### src/rtl/fifo_tx_pkg.sv
// rtl/fifo_tx_pkg.sv - shared state encoding and counter sizing for the FIFO-to-UART-TX feeder
package fifo_tx_pkg;

  typedef enum logic [2:0] {
    IDLE,
    POP,
    LOAD,
    WAIT_DONE,
    GAP
  } state_t;

  localparam int SENT_CNT_WIDTH = 16;

  function automatic int timeout_cnt_width(input int busy_timeout);
    return (busy_timeout < 1) ? 1 : $clog2(busy_timeout + 1);
  endfunction

  function automatic int gap_cnt_width(input int gap_cycles);
    return (gap_cycles < 1) ? 1 : $clog2(gap_cycles + 1);
  endfunction

endpackage

### src/rtl/tx_wait_counter.sv
// rtl/tx_wait_counter.sv - up-counter with clear and terminal count against a loaded limit
module tx_wait_counter #(
  parameter int WIDTH = 4
) (
  input  logic             i_clk,
  input  logic             i_rst,
  input  logic             i_clr,
  input  logic             i_inc,
  input  logic [WIDTH-1:0] i_limit,
  output logic             o_tc
);

  logic [WIDTH-1:0] r_count;

  always_ff @(posedge i_clk) begin
    if (!i_rst) begin
      r_count <= '0;
    end else if (i_clr) begin
      r_count <= '0;
    end else if (i_inc) begin
      r_count <= r_count + WIDTH'(1);
    end
  end

  // Terminal one count early so the owner acts on the edge where the count would reach the limit.
  assign o_tc = (r_count == i_limit - WIDTH'(1));

endmodule

### src/rtl/fifo_tx_feeder.sv
// rtl/fifo_tx_feeder.sv - pops bytes from the result FIFO and hands them to the UART transmitter
module fifo_tx_feeder
  import fifo_tx_pkg::*;
#(
  parameter int DATA_WIDTH   = 8,
  parameter int GAP_CYCLES   = 0,
  parameter int BUSY_TIMEOUT = 16
) (
  input  logic                      clk,
  input  logic                      rst,
  input  logic                      en,
  input  logic                      fifo_empty,
  input  logic [DATA_WIDTH-1:0]     fifo_rd_data,
  output logic                      fifo_r_inc,
  input  logic                      tx_busy,
  output logic                      tx_data_valid,
  output logic [DATA_WIDTH-1:0]     tx_p_data,
  output logic [SENT_CNT_WIDTH-1:0] sent_cnt,
  output logic                      tx_timeout
);

  localparam int TO_W  = timeout_cnt_width(BUSY_TIMEOUT);
  localparam int GAP_W = gap_cnt_width(GAP_CYCLES);
  localparam logic [TO_W-1:0]  TO_LIMIT  = TO_W'(BUSY_TIMEOUT);
  localparam logic [GAP_W-1:0] GAP_LIMIT = GAP_W'(GAP_CYCLES);

  state_t                    r_state;
  state_t                    w_next;
  logic [DATA_WIDTH-1:0]     r_hold;
  logic [SENT_CNT_WIDTH-1:0] r_sent_cnt;
  logic                      r_timeout;

  logic w_capture;
  logic w_frame_done;
  logic w_timeout_hit;
  logic w_to_clr;
  logic w_to_inc;
  logic w_to_tc;
  logic w_gap_clr;
  logic w_gap_inc;
  logic w_gap_tc;

  tx_wait_counter #(.WIDTH(TO_W)) u_busy_wait (
    .i_clk   (clk),
    .i_rst   (rst),
    .i_clr   (w_to_clr),
    .i_inc   (w_to_inc),
    .i_limit (TO_LIMIT),
    .o_tc    (w_to_tc)
  );

  tx_wait_counter #(.WIDTH(GAP_W)) u_gap_wait (
    .i_clk   (clk),
    .i_rst   (rst),
    .i_clr   (w_gap_clr),
    .i_inc   (w_gap_inc),
    .i_limit (GAP_LIMIT),
    .o_tc    (w_gap_tc)
  );

  always_comb begin
    w_next        = r_state;
    w_capture     = 1'b0;
    w_frame_done  = 1'b0;
    w_timeout_hit = 1'b0;
    w_to_clr      = 1'b1;
    w_to_inc      = 1'b0;
    w_gap_clr     = 1'b1;
    w_gap_inc     = 1'b0;
    case (r_state)
      IDLE: begin
        if (en && !fifo_empty) begin
          w_capture = 1'b1;
          w_next    = POP;
        end
      end
      POP: w_next = LOAD;
      LOAD: begin
        // An already-busy transmitter wins over a coincident timeout.
        if (tx_busy) begin
          w_next = WAIT_DONE;
        end else if (w_to_tc) begin
          w_timeout_hit = 1'b1;
          w_next        = IDLE;
        end else begin
          w_to_clr = 1'b0;
          w_to_inc = 1'b1;
        end
      end
      WAIT_DONE: begin
        if (!tx_busy) begin
          w_frame_done = 1'b1;
          w_next       = (GAP_CYCLES > 0) ? GAP : IDLE;
        end
      end
      GAP: begin
        if (w_gap_tc) begin
          w_next = IDLE;
        end else begin
          w_gap_clr = 1'b0;
          w_gap_inc = 1'b1;
        end
      end
      default: w_next = IDLE;
    endcase
  end

  always_ff @(posedge clk) begin
    if (!rst) begin
      r_state    <= IDLE;
      r_hold     <= '0;
      r_sent_cnt <= '0;
      r_timeout  <= 1'b0;
    end else begin
      r_state <= w_next;
      if (w_capture) begin
        r_hold <= fifo_rd_data;
      end
      if (w_frame_done) begin
        r_sent_cnt <= r_sent_cnt + SENT_CNT_WIDTH'(1);
      end
      if (w_timeout_hit) begin
        r_timeout <= 1'b1;
      end
    end
  end

  assign fifo_r_inc    = (r_state == POP);
  assign tx_data_valid = (r_state == LOAD);
  assign tx_p_data     = r_hold;
  assign sent_cnt      = r_sent_cnt;
  assign tx_timeout    = r_timeout;

endmodule

### config.mk
export PLATFORM = asap7
export DESIGN_NAME = fifo_tx_feeder
export DESIGN_NICKNAME = d
export VERILOG_FILES = /design/src/rtl/fifo_tx_pkg.sv /design/src/rtl/tx_wait_counter.sv /design/src/rtl/fifo_tx_feeder.sv
export SDC_FILE = /design/constraint.sdc
export NUM_CORES = 1
export LEC_CHECK = 0
export BUFFER_PORTS_ARGS = -buffer_cell BUFx4_ASAP7_75t_R
export CORE_AREA = 1.5 1.5 9.4 9.6
export CORNER = TC
export DETAILED_ROUTE_END_ITERATION = 10
export DIE_AREA = 0 0 10.9 11.1
export PLACE_DENSITY = 0.52
export SETUP_SLACK_MARGIN = 10.0
export SLEW_MARGIN = 20
export SYNTH_ARGS = -nofsm -noshare
export SYNTH_HDL_FRONTEND = slang
export SYNTH_SLANG_ARGS = --single-unit
### constraint.sdc
# times in ps, capacitances in fF
create_clock -name clk -period 294 [get_ports clk]
set_input_delay 58.8 -clock clk [delete_from_list [all_inputs] [get_ports clk]]
set_output_delay 58.8 -clock clk [all_outputs]
set_load 1 [all_outputs]
# ---- After elaboration in Yosys (flattened, before gate mapping)
# Index checks and enable logic that the tools add are counted.
dict set report classes {
  mux 22
  n_addsub 3
  n_eq_ne 9
  bitwise_logic 1
  reduce_logical 6
}
# op n
set ops {}
lappend ops {{$add A16 B1 Y16 const B} 1}
lappend ops {{$mux W1} 16}
lappend ops {{$mux W3} 5}
lappend ops {{$pmux W3 S5} 1}
lappend ops {{$eq A3 B2 Y1 const B} 2}
lappend ops {{$add A5 B1 Y5 const B} 1}
lappend ops {{$eq A5 B4 Y1 const B} 1}
lappend ops {{$ne A2 B2 Y1 const B} 2}
lappend ops {{$reduce_and A4 Y1} 1}
lappend ops {{$reduce_or A2 Y1} 2}
lappend ops {{$eq A3 B1 Y1 const B} 1}
lappend ops {{$eq A3 B3 Y1 const B} 1}
lappend ops {{$logic_not A3 Y1} 1}
lappend ops {{$ne A3 B2 Y1 const B} 1}
lappend ops {{$ne A2 B1 Y1 const B} 1}
lappend ops {{$add A1 B1 Y1 const B} 1}
lappend ops {{$logic_and A1 B1 Y1} 1}
lappend ops {{$logic_not A1 Y1} 1}
lappend ops {{$not A1 Y1} 1}
dict set report totals {
  inputBits 13
  register_bits 34
}

# ---- Longest topological paths before layout
# Gate-level depths: netlist (run 1).
dict set report logic_depth {
  ltp_word 5
  mapped_depth 6
  ltp_nobuf 4
}

# ---- By module
# A second synthesis (run 1) with hierarchy kept.
dict set report hier_totals {
  cells_unflattened 181
  area_unflattened_um2 22.497
}
# mod area_each_um2 instances cells_each seq_area_each_um2
set modules_own_cells {}
lappend modules_own_cells {fifo_tx_feeder 17.642 1 143 7.873}
lappend modules_own_cells {tx_wait_counter 4.855 1 38 1.458}

# ---- Worst setup path before layout (run 1)
# Ideal clock, no wire load.
dict set report synth_timing {
  kind {register -> register}
  start {register r_state[0]}
  end {register r_sent_cnt[12], in the netlist sent_cnt[12]}
  stages_incl_launch_ff 7
  setup_slack_ps 19.7
  t_arrival_ps 253.4
  required_time_ps 273.1
  n_path_buf 2
  path_cell_list {DFFHQNx1 OR5x1 BUFx6f OR4x1 BUFx6f OR4x1 AOI21x1}
}
dict set report synth_via {
  elab_chain_cells 2
}
# element line
set synth_lines {}
lappend synth_lines {{from (decl)} fifo_tx_feeder.sv:27} ;# state_t r_state;
lappend synth_lines {{from (signal assigned)} fifo_tx_feeder.sv:115} ;# r_state <= w_next;
lappend synth_lines {{$eq A3 B2 Y1} fifo_tx_feeder.sv:70} ;# case (r_state)
lappend synth_lines {{$mux W1} fifo_tx_feeder.sv:70}
lappend synth_lines {{to (signal assigned)} fifo_tx_feeder.sv:120} ;# r_sent_cnt <= r_sent_cnt + SENT_CNT_WIDTH'(1);
lappend synth_lines {{to (decl)} fifo_tx_feeder.sv:30} ;# logic [SENT_CNT_WIDTH-1:0] r_sent_cnt;
# No other way between the ends.
# A chain may end at the register's enable or synchronous reset.

# ---- Final worst setup path (run 1)
dict set report layout_timing {
  start {register r_sent_cnt[8], in the netlist sent_cnt[8]}
  end {register r_sent_cnt[15], in the netlist sent_cnt[15]}
}
dict set report layout_via {
  elab_chain_cells 1
}
# element line
set layout_lines {}
lappend layout_lines {{$add A16 B1 Y16} fifo_tx_feeder.sv:120}
# No other way between the ends.

==> results of run 1 <==
==> critical path, stage by stage (launching register included) <==
cell and delay, ps:
DFFHQNx1 64, OR5x2 62, OR4x1 71, OR4x1 52, OAI21x1 10
==> cell families (layout without fill, tap and decap cells) <==
group / count (synthesis) / in the layout / synth area share
AO/OA/AOI/OAI: 27 / 27 / 0.148
flip-flops: 32 / 32 / 0.443
XOR/XNOR: 2 / 2 / 0.0152
AND/OR/NAND/NOR: 62 / 62 / 0.284
buffers and inverters: 40 / 86 / 0.110
==> registers in the layout (all words and copies together) (netlist names) <==
signal and count:
sent_cnt 16, tx_p_data 8, u_busy_wait.r_count 5, r_state 2, tx_timeout 1
==> cells in the final DEF, fill, tap and decap left out <==
| master | n |
|---|---|
| OA21x2 | 3 |
| NOR3x1 | 3 |
| DFFHQNx1 | 32 |
| AND2x2 | 6 |
| BUFx3 | 10 |
| BUFx10 | 1 |
| OA211x2 | 9 |
| AOI21x1 | 4 |
| BUFx4 | 39 |
| INVx1 | 30 |
| OR5x1 | 4 |
| NOR2x1 | 2 |
| AND5x1 | 1 |
| OR5x2 | 1 |
| AO21x1 | 3 |
| AND3x1 | 13 |
| OA31x2 | 1 |
| XOR2x2 | 1 |
| BUFx2 | 6 |
| NAND2x1 | 17 |
| XNOR2x2 | 1 |
| OAI21x1 | 6 |
| OR4x1 | 10 |
| OR3x1 | 5 |
| AO21x2 | 1 |
==> metal layers <==
metal	vias to the layer above	share of wire
M1	635	-
M2	782	0.42
M3	75	0.46
M4	25	0.074
M5	0	0.038
M6	0	0
M7	-	0
==> worst paths after layout <==
path,depth (start not counted),from,slack (ps),end
setup / recovery,4,sent_cnt[8],21,sent_cnt[15]
hold / removal,2,fifo_rd_data[2],43,tx_p_data[2]
setup reg to reg,4,sent_cnt[8],21,sent_cnt[15]
hold reg to reg,1,tx_timeout,53,tx_timeout
==> cell usage after synthesis (2+ instances only) <==
cell type	n
OR4x1	10
INVx1	30
OA21x2	3
BUFx2	5
AO21x1	3
BUFx6f	2
OAI21x1	6
OA211x2	9
OR3x1	5
DFFHQNx1	32
AND2x2	6
NAND2x1	17
NOR3x1	3
AOI21x1	4
BUFx4f	3
AND3x1	13
OR5x1	4
NOR2x1	2
==> layout make-up <==
| cell class | instances | area [um^2] | share of cell area |
|---|---|---|---|
| tap | 58 | 1.69 | 0.0621 |
| timing repair buffer | 49 | 4.86 | 0.178 |
| multi-input combinational | 91 | 9.40 | 0.345 |
| sequential | 32 | 9.33 | 0.343 |
| clock buffer | 7 | 0.642 | 0.0236 |
| inverter | 30 | 1.31 | 0.0482 |
==> per-stage QoR <==
stage	instance area, um^2	setup WS (ps)	utilization	instances
CTS	27.2	18.9	0.441	267
floorplan	21.1	19.7	-	163
global route	27.2	10.5	0.441	267
global placement	26.6	8.40	0.431	260
detailed placement	26.6	6.09	0.431	260
finish	27.2	20.5	0.441	267
==> report_power, final <==
group	switching [W]	internal [W]	leakage, nW	total (W)
sequential	0.00000215	0.000132	7.05	0.000134
clock	0.0000418	0.0000349	0.716	0.0000767
combinational	0.0000106	0.0000152	19.1	0.0000258
total	0.0000546	0.000182	26.8	0.000237
==> impl_metrics.yaml, run 1 <==
power:
  p_per_area_nw_per_um2: 8700
  ir_drop_uv: 1550
  total_power_w: 0.000237
  cellLeakagePower_nw: 26.8
yosys:
  synthTopCellsByArea: "DFFHQNx1, NAND2x1, INVx1"
  synthCells: 163
  ys.flop_type: "DFFHQNx1"
  synth_fp_nets: 176
  yosys_warnings: 1
  synth.top_cell.area_share: 0.443
  netlist-cell-type-count: 24
  syn_area_um2: 21.1
  async_reset_ff_frac: 0
  ys_seq_area_frac: 0.443
  avgSynthCellArea_um2: 0.129
  ys_seq_elements: 32
  yosys.area.top_type: "DFFHQNx1"
place:
  port_buffers: 39
  hpwl_um: 318
  place_congestion: 0.514
floorplanning:
  ios: 40
  die_h_um: 11.1
  fp.coreArea_um2: 61.7
  start_util: 0.341
  die_w_um: 10.9
  die-area_um2: 121
  rows: 29
setup_path:
  worst_ep_required_time_ps: 330
  path_class: "flop to flop"
  path_max_fanout: 10
  critPathLaunchType: "flop"
  arrival_ps: 309
  crit_path_end_kind: "flop"
global_route:
  use_m3: 0.0810
  grt.total_usage: 0.0440
  grt_pass1_vias: 1479
  grt_overflow_total: 0
  grt.m4_usage: 0.0238
  grt_max_degree: 28
  grt.busiest_layer: "M2"
  m2_usage: 0.0939
  grt_pass1_wl_um: 690
timing:
  relSlewSlack: 0.735
  grt_setup_unrepaired: "no"
  worstMarginPinSlew_ps: 84.7
  fin_tns_setup_ps: 0
  holdWs_ps: 43.2
  fin_crit_sh: 0.930
  clock_skew_ps: 4.49
  period_minus_slack_ps: 273
  final-max-slew-violation-count: 0
  max_freq_mhz: 3660
  finalSetupViolCount: 0
  hold_violations: 0
detailed_routing:
  wl_m4_um: 31
  dr.pass1.iters: 2
  postRouteAntennaNets: 0
  wirelength_um: 419
  wl_m3_um: 193
  via_count: 1517
  drt_iter0_markers: 40
  via_per_inst: 5.68
  wl_per_cell_um: 1.57
  drc: 0
  wirelength_m2_um: 178
clock_network:
  cts_root_buffer: "BUFx2"
  insertion_delay_ps: 50
  clkTransAtPathRegs_ps: 30
  post_cts_resized: 0
  cts_buffers: 5
  clock_sinks: 32
  cts_tree: "built"
  clk_path_buf_depth: 2
  postCtsHoldBufs: 0
  htree_num_levels: 2
  cts_setup_buffers: 0
finish:
  area_delta_synth_final_pct: 29.4
  antenna_cells: 0
  fill_cells: 344
  final_nets: 222
  drive_above_1_share: 0.378
status:
  status: "finished clean"
worst_hold_path:
  worstHoldPathType: "primary input to flop"
job:
  max_cap_viol_count: 0
No activity file was read; power rests on OpenSTA's default activity.
==> run 2, diff against run 1 <==
Settings changed: CORE_AREA 1.5 1.5 9.4 9.6 to 1.5 1.5 9.7 9.9, CTS_BUF_LIST from default to BUFx8_ASAP7_75t_R, CTS_CLUSTER_DIAMETER from default to 5, DIE_AREA 0 0 10.9 11.1 to 0 0 11.2 11.4, SYNTH_HIERARCHICAL from default to 1, SYNTH_MINIMUM_KEEP_SIZE from default to 0.
==> run 2 against run 1 <==
Against the previous run: the flow now finishes with violations (negative setup slack); total power increased by 20%; wire length increased by 0.95%; first-iteration DRC count decreased by 35%; area after synthesis increased by 6.9%; via count increased by 9.0%; synthesized cell count increased by 11%; cell count increased by 15%; critical path depth increased by 6; utilization increased by 2.5 points; sequential cell count unchanged; sequential share of layout area decreased by 4.0 points; die area increased by 5.5%.
==> impl_metrics.yaml, run 2 <==
status:
  status: "finished, violations left"
  violations: "negative setup slack"
setup_path:
  cpLargestDelayFamily: "simple AND/OR/NAND/NOR gates"
  crit_path_end_kind: "flop"
  critPathLaunchType: "flop"
  cp-endpoint: "u_busy_wait/r_count[4]"
  worstSetupStartpoint: "u_busy_wait/r_count[4]"
  reg2reg_slack_ps: -15
  path_max_fanout: 4
  regToRegEndpoint: "u_busy_wait/r_count[4]"
  worst_ep_required_time_ps: 330
  path_class: "flop to flop"
  arrival_ps: 346
  crit_cells: 10
  max_stage_delay_ps: 55
  critical_path.cell_chain: "XOR2x2, OR4x1, OAI21x1, OA22x2, INVx2, AND3x4, INVx4, OR5x1, XOR2x2, AND2x2"
  r2r_start: "u_busy_wait/r_count[4]"
  critPathBufInv: 2
  reg2reg_depth: 10
  cp_slowest_cell: "DFFHQNx1"
  critical_path.most_common_cell: "XOR2x2"
yosys:
  synthAdderAreaFrac: 0
  yosysMostFrequentCell: "INVx1"
  synthTopCellsByCount: "INVx1, DFFHQNx1, NAND2x1"
  syn_area_um2: 22.5
  synthCells: 181
  synth-xor-area-share: 0.0577
  avgSynthCellArea_um2: 0.124
  synthTopCellsByArea: "DFFHQNx1, INVx1, NAND2x1"
  yosys_warnings: 33
  synth.top_cell.area_share: 0.415
  async_reset_ff_frac: 0
  synth_compound_area_frac: 0.156
  yosys.area.top_type: "DFFHQNx1"
  ys.flop_type: "DFFHQNx1"
  synth_comb_area_leader: "simple AND/OR/NAND/NOR gates"
  ys_seq_elements: 32
  yosys.area_share.simple: 0.268
  netlist-cell-type-count: 28
  ys_seq_area_frac: 0.415
timing:
  finalSetupViolCount: 5
  setup_slack_ps: -15.4
  max_freq_mhz: 3230
  hold_violations: 0
  clock_skew_ps: 2.17
  period_minus_slack_ps: 309
  fin_crit_sh: 1.05
  final-max-slew-violation-count: 0
  relSlewSlack: 0.782
  worstMarginPinSlew_ps: 69.7
  grt_setup_unrepaired: "yes"
floorplanning:
  die_w_um: 11.2
  rows: 30
  die-area_um2: 128
  fp.coreArea_um2: 66.0
  ios: 40
  start_util: 0.341
  die_h_um: 11.4
detailed_routing:
  drt_iter0_markers: 26
  wirelength_um: 423
  dr.pass1.iters: 4
  via_per_inst: 5.37
  wl_per_cell_um: 1.37
  drc: 0
  postRouteAntennaNets: 0
  via_count: 1654
finish:
  area_delta_synth_final_pct: 36.9
  mostFrequentLayoutCell: "BUFx4"
  final_nets: 260
  largest_reg_flops: 16
  layout_common_cells: "BUFx4, INVx1, DFFHQNx1, NAND2x1, BUFx3"
  final_area_um2: 30.8
  fill_cells: 380
  antenna_cells: 0
  multi_input_area_um2: 10.9
  drive_above_1_share: 0.411
  ff_latch_area_um2: 9.33
place:
  dpl-instance-area_um2: 29.2
  post-place-ws_ps: -23.2
  hpwl_um: 323
  port_buffers: 39
  place_congestion: 0.506
global_route:
  grt_pass1_wl_um: 699
  grt_overflow_total: 0
  grt_pass1_vias: 1563
  grt.total_usage: 0.0417
  grt_max_degree: 29
power:
  cellInternalPower_w: 0.000223
  ir_drop_uv: 2630
  switchingPower_w: 0.0000617
  cellLeakagePower_nw: 32.0
  clkPwrFrac: 0.415
  power.share.combinational: 0.106
  swShare: 0.217
  p_per_area_nw_per_um2: 9240
  seqPwrFrac: 0.479
clock_network:
  clk_path_buf_depth: 2
  htree_num_levels: 2
  postCtsHoldBufs: 0
  cts_root_buffer: "BUFx8"
  clock_sinks: 32
  cts_tree: "built"
  clkTransAtPathRegs_ps: 14
  insertion_delay_ps: 46
  cts_buffers: 5
worst_hold_path:
  worstHoldPathType: "primary input to flop"
  hp-start: "tx_busy"
job:
  max_cap_viol_count: 0
[run 2: power by group through the flow]
| stage | combinational [W] | clock, W | sequential (W) |
|---|---|---|---|
| floorplan | 0.0000174 | 0 | 0.000140 |
| global placement | 0.0000296 | 0 | 0.000140 |
| detailed placement | 0.0000296 | 0 | 0.000140 |
| CTS | 0.0000300 | 0.000121 | 0.000136 |
| global route | 0.0000321 | 0.000126 | 0.000136 |
| finish | 0.0000302 | 0.000118 | 0.000136 |
[run 2: what timing repair did]
item,4_1_cts,5_1_grt
setup buffers,1,3
pin swaps,4,1
endpoints found under the setup margin,5,5
gates resized for setup,0,0
hold endpoints to repair,0,0
[run 2: cells by family (layout without fill, tap and decap cells)]
group | Yosys count | in the layout
AOI/OAI and AO/OA | 31 | 31
other | 2 | 14
and+or+nand+nor | 65 | 65
buffers and inverters | 43 | 98
xor gates and xnor gates | 8 | 8
DFF | 32 | 32
[run 2: worst reg2reg max path, stage delays in order (launching register included)]
cell and delay, ps:
DFFHQNx1 55, XOR2x2 41, OR4x1 20, OAI21x1 11, OA22x2 29, INVx2 10, AND3x4 29, INVx4 9
OR5x1 43, XOR2x2 36, AND2x2 19
[run 2: metal layers]
metal	wire, um	up-vias	GRT usage
M2	179	845	0.0910
M6	0	0	0
M3	179	73	0.0707
M1	-	710	-
M7	0	-	0
M4	49	26	0.0306
M5	14	0	0.0142
[run 2: metrics by stage]
step / cells / util / setup TNS (ps) / hold WS, ps / total power, W
floorplan: 193 / - / -38.2 / 65.3 / 0.000158
global placement: 296 / 0.442 / -53.7 / 68.0 / 0.000170
detailed placement: 296 / 0.442 / -61.1 / 68.2 / 0.000170
CTS: 305 / 0.462 / -40.3 / 45.8 / 0.000287
global route: 308 / 0.466 / -88.3 / 46.5 / 0.000294
finish: 308 / 0.466 / -44.3 / 46.0 / 0.000285
[run 2: area by class of cell]
cell class,instances,area share
clock buffer,6,0.0341
inverter,36,0.0530
multi-input combinational,104,0.355
timing repair buffer,54,0.174
sequential,32,0.303
clock inverter,2,0.00426
tap,60,0.0568
tie,14,0.0199
[run 2: worst min-delay path by stage]
stage                        end  cells after the start
floorplan             r_state[0]                      2
global placement      tx_timeout                      2
detailed placement  sent_cnt[15]                      2
CTS                   r_state[0]                      3
global route          r_state[0]                      3
finish                r_state[0]                      3
==> run 3, diff against run 2 <==
--- a/config.mk
+++ b/config.mk
@@ -14,3 +14,3 @@
 export DIE_AREA = 0 0 11.2 11.4
-export PLACE_DENSITY = 0.52
+export PLACE_DENSITY_LB_ADDON = 0.08
 export SETUP_SLACK_MARGIN = 10.0
==> constraint.sdc (replaced) <==
# times in ps, capacitances in fF
create_clock -name clk -period 294 [get_ports clk]
set_input_delay 14.7 -clock clk [delete_from_list [all_inputs] [get_ports clk]]
set_output_delay 14.7 -clock clk [all_outputs]
set_load 1 [all_outputs]
==> run 3 against run 2 <==
Against the previous run: the flow still finishes with violations (negative setup slack); die area did not move; via count fell by 2.4%; register-to-register slack improved by 3 ps; non-clock buffer count fell by 1; critical path depth did not move; sequential power barely moved; cell area barely moved; clock power rose by 10%; maximum frequency rose by 0.87%; sequential cell count did not move; cell count fell by 0.32%; clock skew fell by 0.53 ps; largest cell class unchanged; highest routed layer unchanged.
==> impl_metrics.yaml, run 3 (same netlist as run 2, synthesis figures left out) <==
global_route:
  grt_pass1_vias: 1506
  grt_pass1_wl_um: 684
  grt_overflow_total: 0
  grt_max_degree: 29
  grt.total_usage: 0.0414
clock_network:
  clk_path_buf_depth: 2
  cts_tree: "built"
  post_cts_resized: 0
  postCtsHoldBufs: 0
  htree_num_levels: 2
  clkTransAtPathRegs_ps: 14
  clock_sinks: 32
  cts_buffers: 5
  cts_root_buffer: "BUFx8"
  insertion_delay_ps: 47
finish:
  antenna_cells: 0
  drive_above_1_share: 0.413
  largest_reg_flops: 16
  mostFrequentLayoutCell: "BUFx4"
  final_cells: 307
  fill_cells: 364
  layout_common_cells: "BUFx4, INVx1, DFFHQNx1, NAND2x1"
  final_nets: 259
  area_delta_synth_final_pct: 37.1
timing:
  relSlewSlack: 0.780
  final-max-slew-violation-count: 0
  holdWs_ps: 1.43
  worstMarginPinSlew_ps: 70.5
  finalSetupViolCount: 3
  fin_crit_sh: 1.04
  max_freq_mhz: 3260
  fin_tns_setup_ps: -27.3
  setup_slack_ps: -12.7
  period_minus_slack_ps: 307
  grt_setup_unrepaired: "yes"
  hold_violations: 0
  clock_skew_ps: 1.64
detailed_routing:
  wirelength_m2_um: 192
  drt_iter0_markers: 38
  wl_per_cell_um: 1.37
  drc: 0
  wirelength_um: 422
  via_count: 1614
  postRouteAntennaNets: 0
  dr.pass1.iters: 3
  wl_m4_um: 50
  wl_m3_um: 166
  via_per_inst: 5.26
setup_path:
  max_stage_delay_ps: 55
  worst_ep_required_time_ps: 331
  critical_path.most_common_cell: "XOR2x2"
  cpLargestDelayFamily: "simple AND/OR/NAND/NOR gates"
  reg2reg_depth: 10
  path_max_fanout: 4
  critPathLaunchType: "flop"
  critPathBufInv: 2
  crit_cells: 10
  crit_path_end_kind: "flop"
  cp_slowest_cell: "DFFHQNx1"
  critical_path.cell_chain: "XOR2x2, OR4x1, OAI21x1, OA22x2, INVx2, AND3x4, INVx4, OR5x1, XOR2x2, AND2x2"
  arrival_ps: 344
  path_class: "flop to flop"
place:
  hpwl_um: 323
  place_inst: 297
  place_congestion: 0.512
  port_buffers: 39
  post-place-ws_ps: -20.6
power:
  ir_drop_uv: 2330
  cellLeakagePower_nw: 32.0
  p_per_area_nw_per_um2: 9600
  total_power_w: 0.000296
floorplanning:
  die_h_um: 11.4
  ios: 40
  rows: 30
  start_util: 0.341
  fp.coreArea_um2: 66.0
  die-area_um2: 128
  die_w_um: 11.2
job:
  max_cap_viol_count: 0
status:
  violations: "negative setup slack"
  status: "finished, violations left"
worst_hold_path:
  holdPathStages: 3
  worstHoldPathType: "primary input to flop"
run 3: power breakdown:
group	leakage, nW	internal, W	total [W]	switching [W]
registers	7.05	0.000134	0.000136	0.00000230
clock network	1.75	0.0000817	0.000130	0.0000482
logic	23.2	0.0000176	0.0000301	0.0000125
run 3: final cells by class:
class	instances	area (um^2)	share of cell area
well taps	60	1.75	0.0567
clock inverters	1	0.0729	0.00236
inverters	36	1.63	0.0530
repair buffers	53	5.26	0.171
flip-flops and latches	32	9.33	0.303
clock buffers	7	1.22	0.0397
multi-input cells	104	10.9	0.355
tie cells	14	0.612	0.0199
run 3: worst min-delay path, cell delays in order:
cell,delay [ps]
BUFx4,25
NAND2x1,12
AOI21x1,9
run 3: per-stage QoR:
step	area [um^2]	utilization
floorplan	23.2	-
global placement	29.4	0.445
detailed placement	29.4	0.445
CTS	30.8	0.467
global route	30.8	0.467
finish	30.8	0.467
run 3: worst paths after layout:
kind | from | end | slack (ps)
worst max-delay path | u_busy_wait/r_count[4] | u_busy_wait/r_count[4] | -13
worst min-delay path | tx_busy | r_state[0] | 1
worst max register to register | u_busy_wait/r_count[4] | u_busy_wait/r_count[4] | -13
worst min register to register | tx_timeout | tx_timeout | 68
run 3: timing repair:
action                                  CTS  global route
endpoints found under the setup margin    5             5
setup buffers                             2             0
gates cloned                              0             0
pin swaps                                 6             3
run 3: per-layer routing:
| layer | vias up | track usage | share of wire |
|---|---|---|---|
| M1 | 708 | - | - |
| M2 | 818 | 0.0924 | 0.45 |
| M3 | 68 | 0.0656 | 0.39 |
| M4 | 20 | 0.0347 | 0.12 |
| M5 | 0 | 0.0142 | 0.028 |
| M6 | 0 | 0 | 0 |
| M7 | - | 0 | 0 |
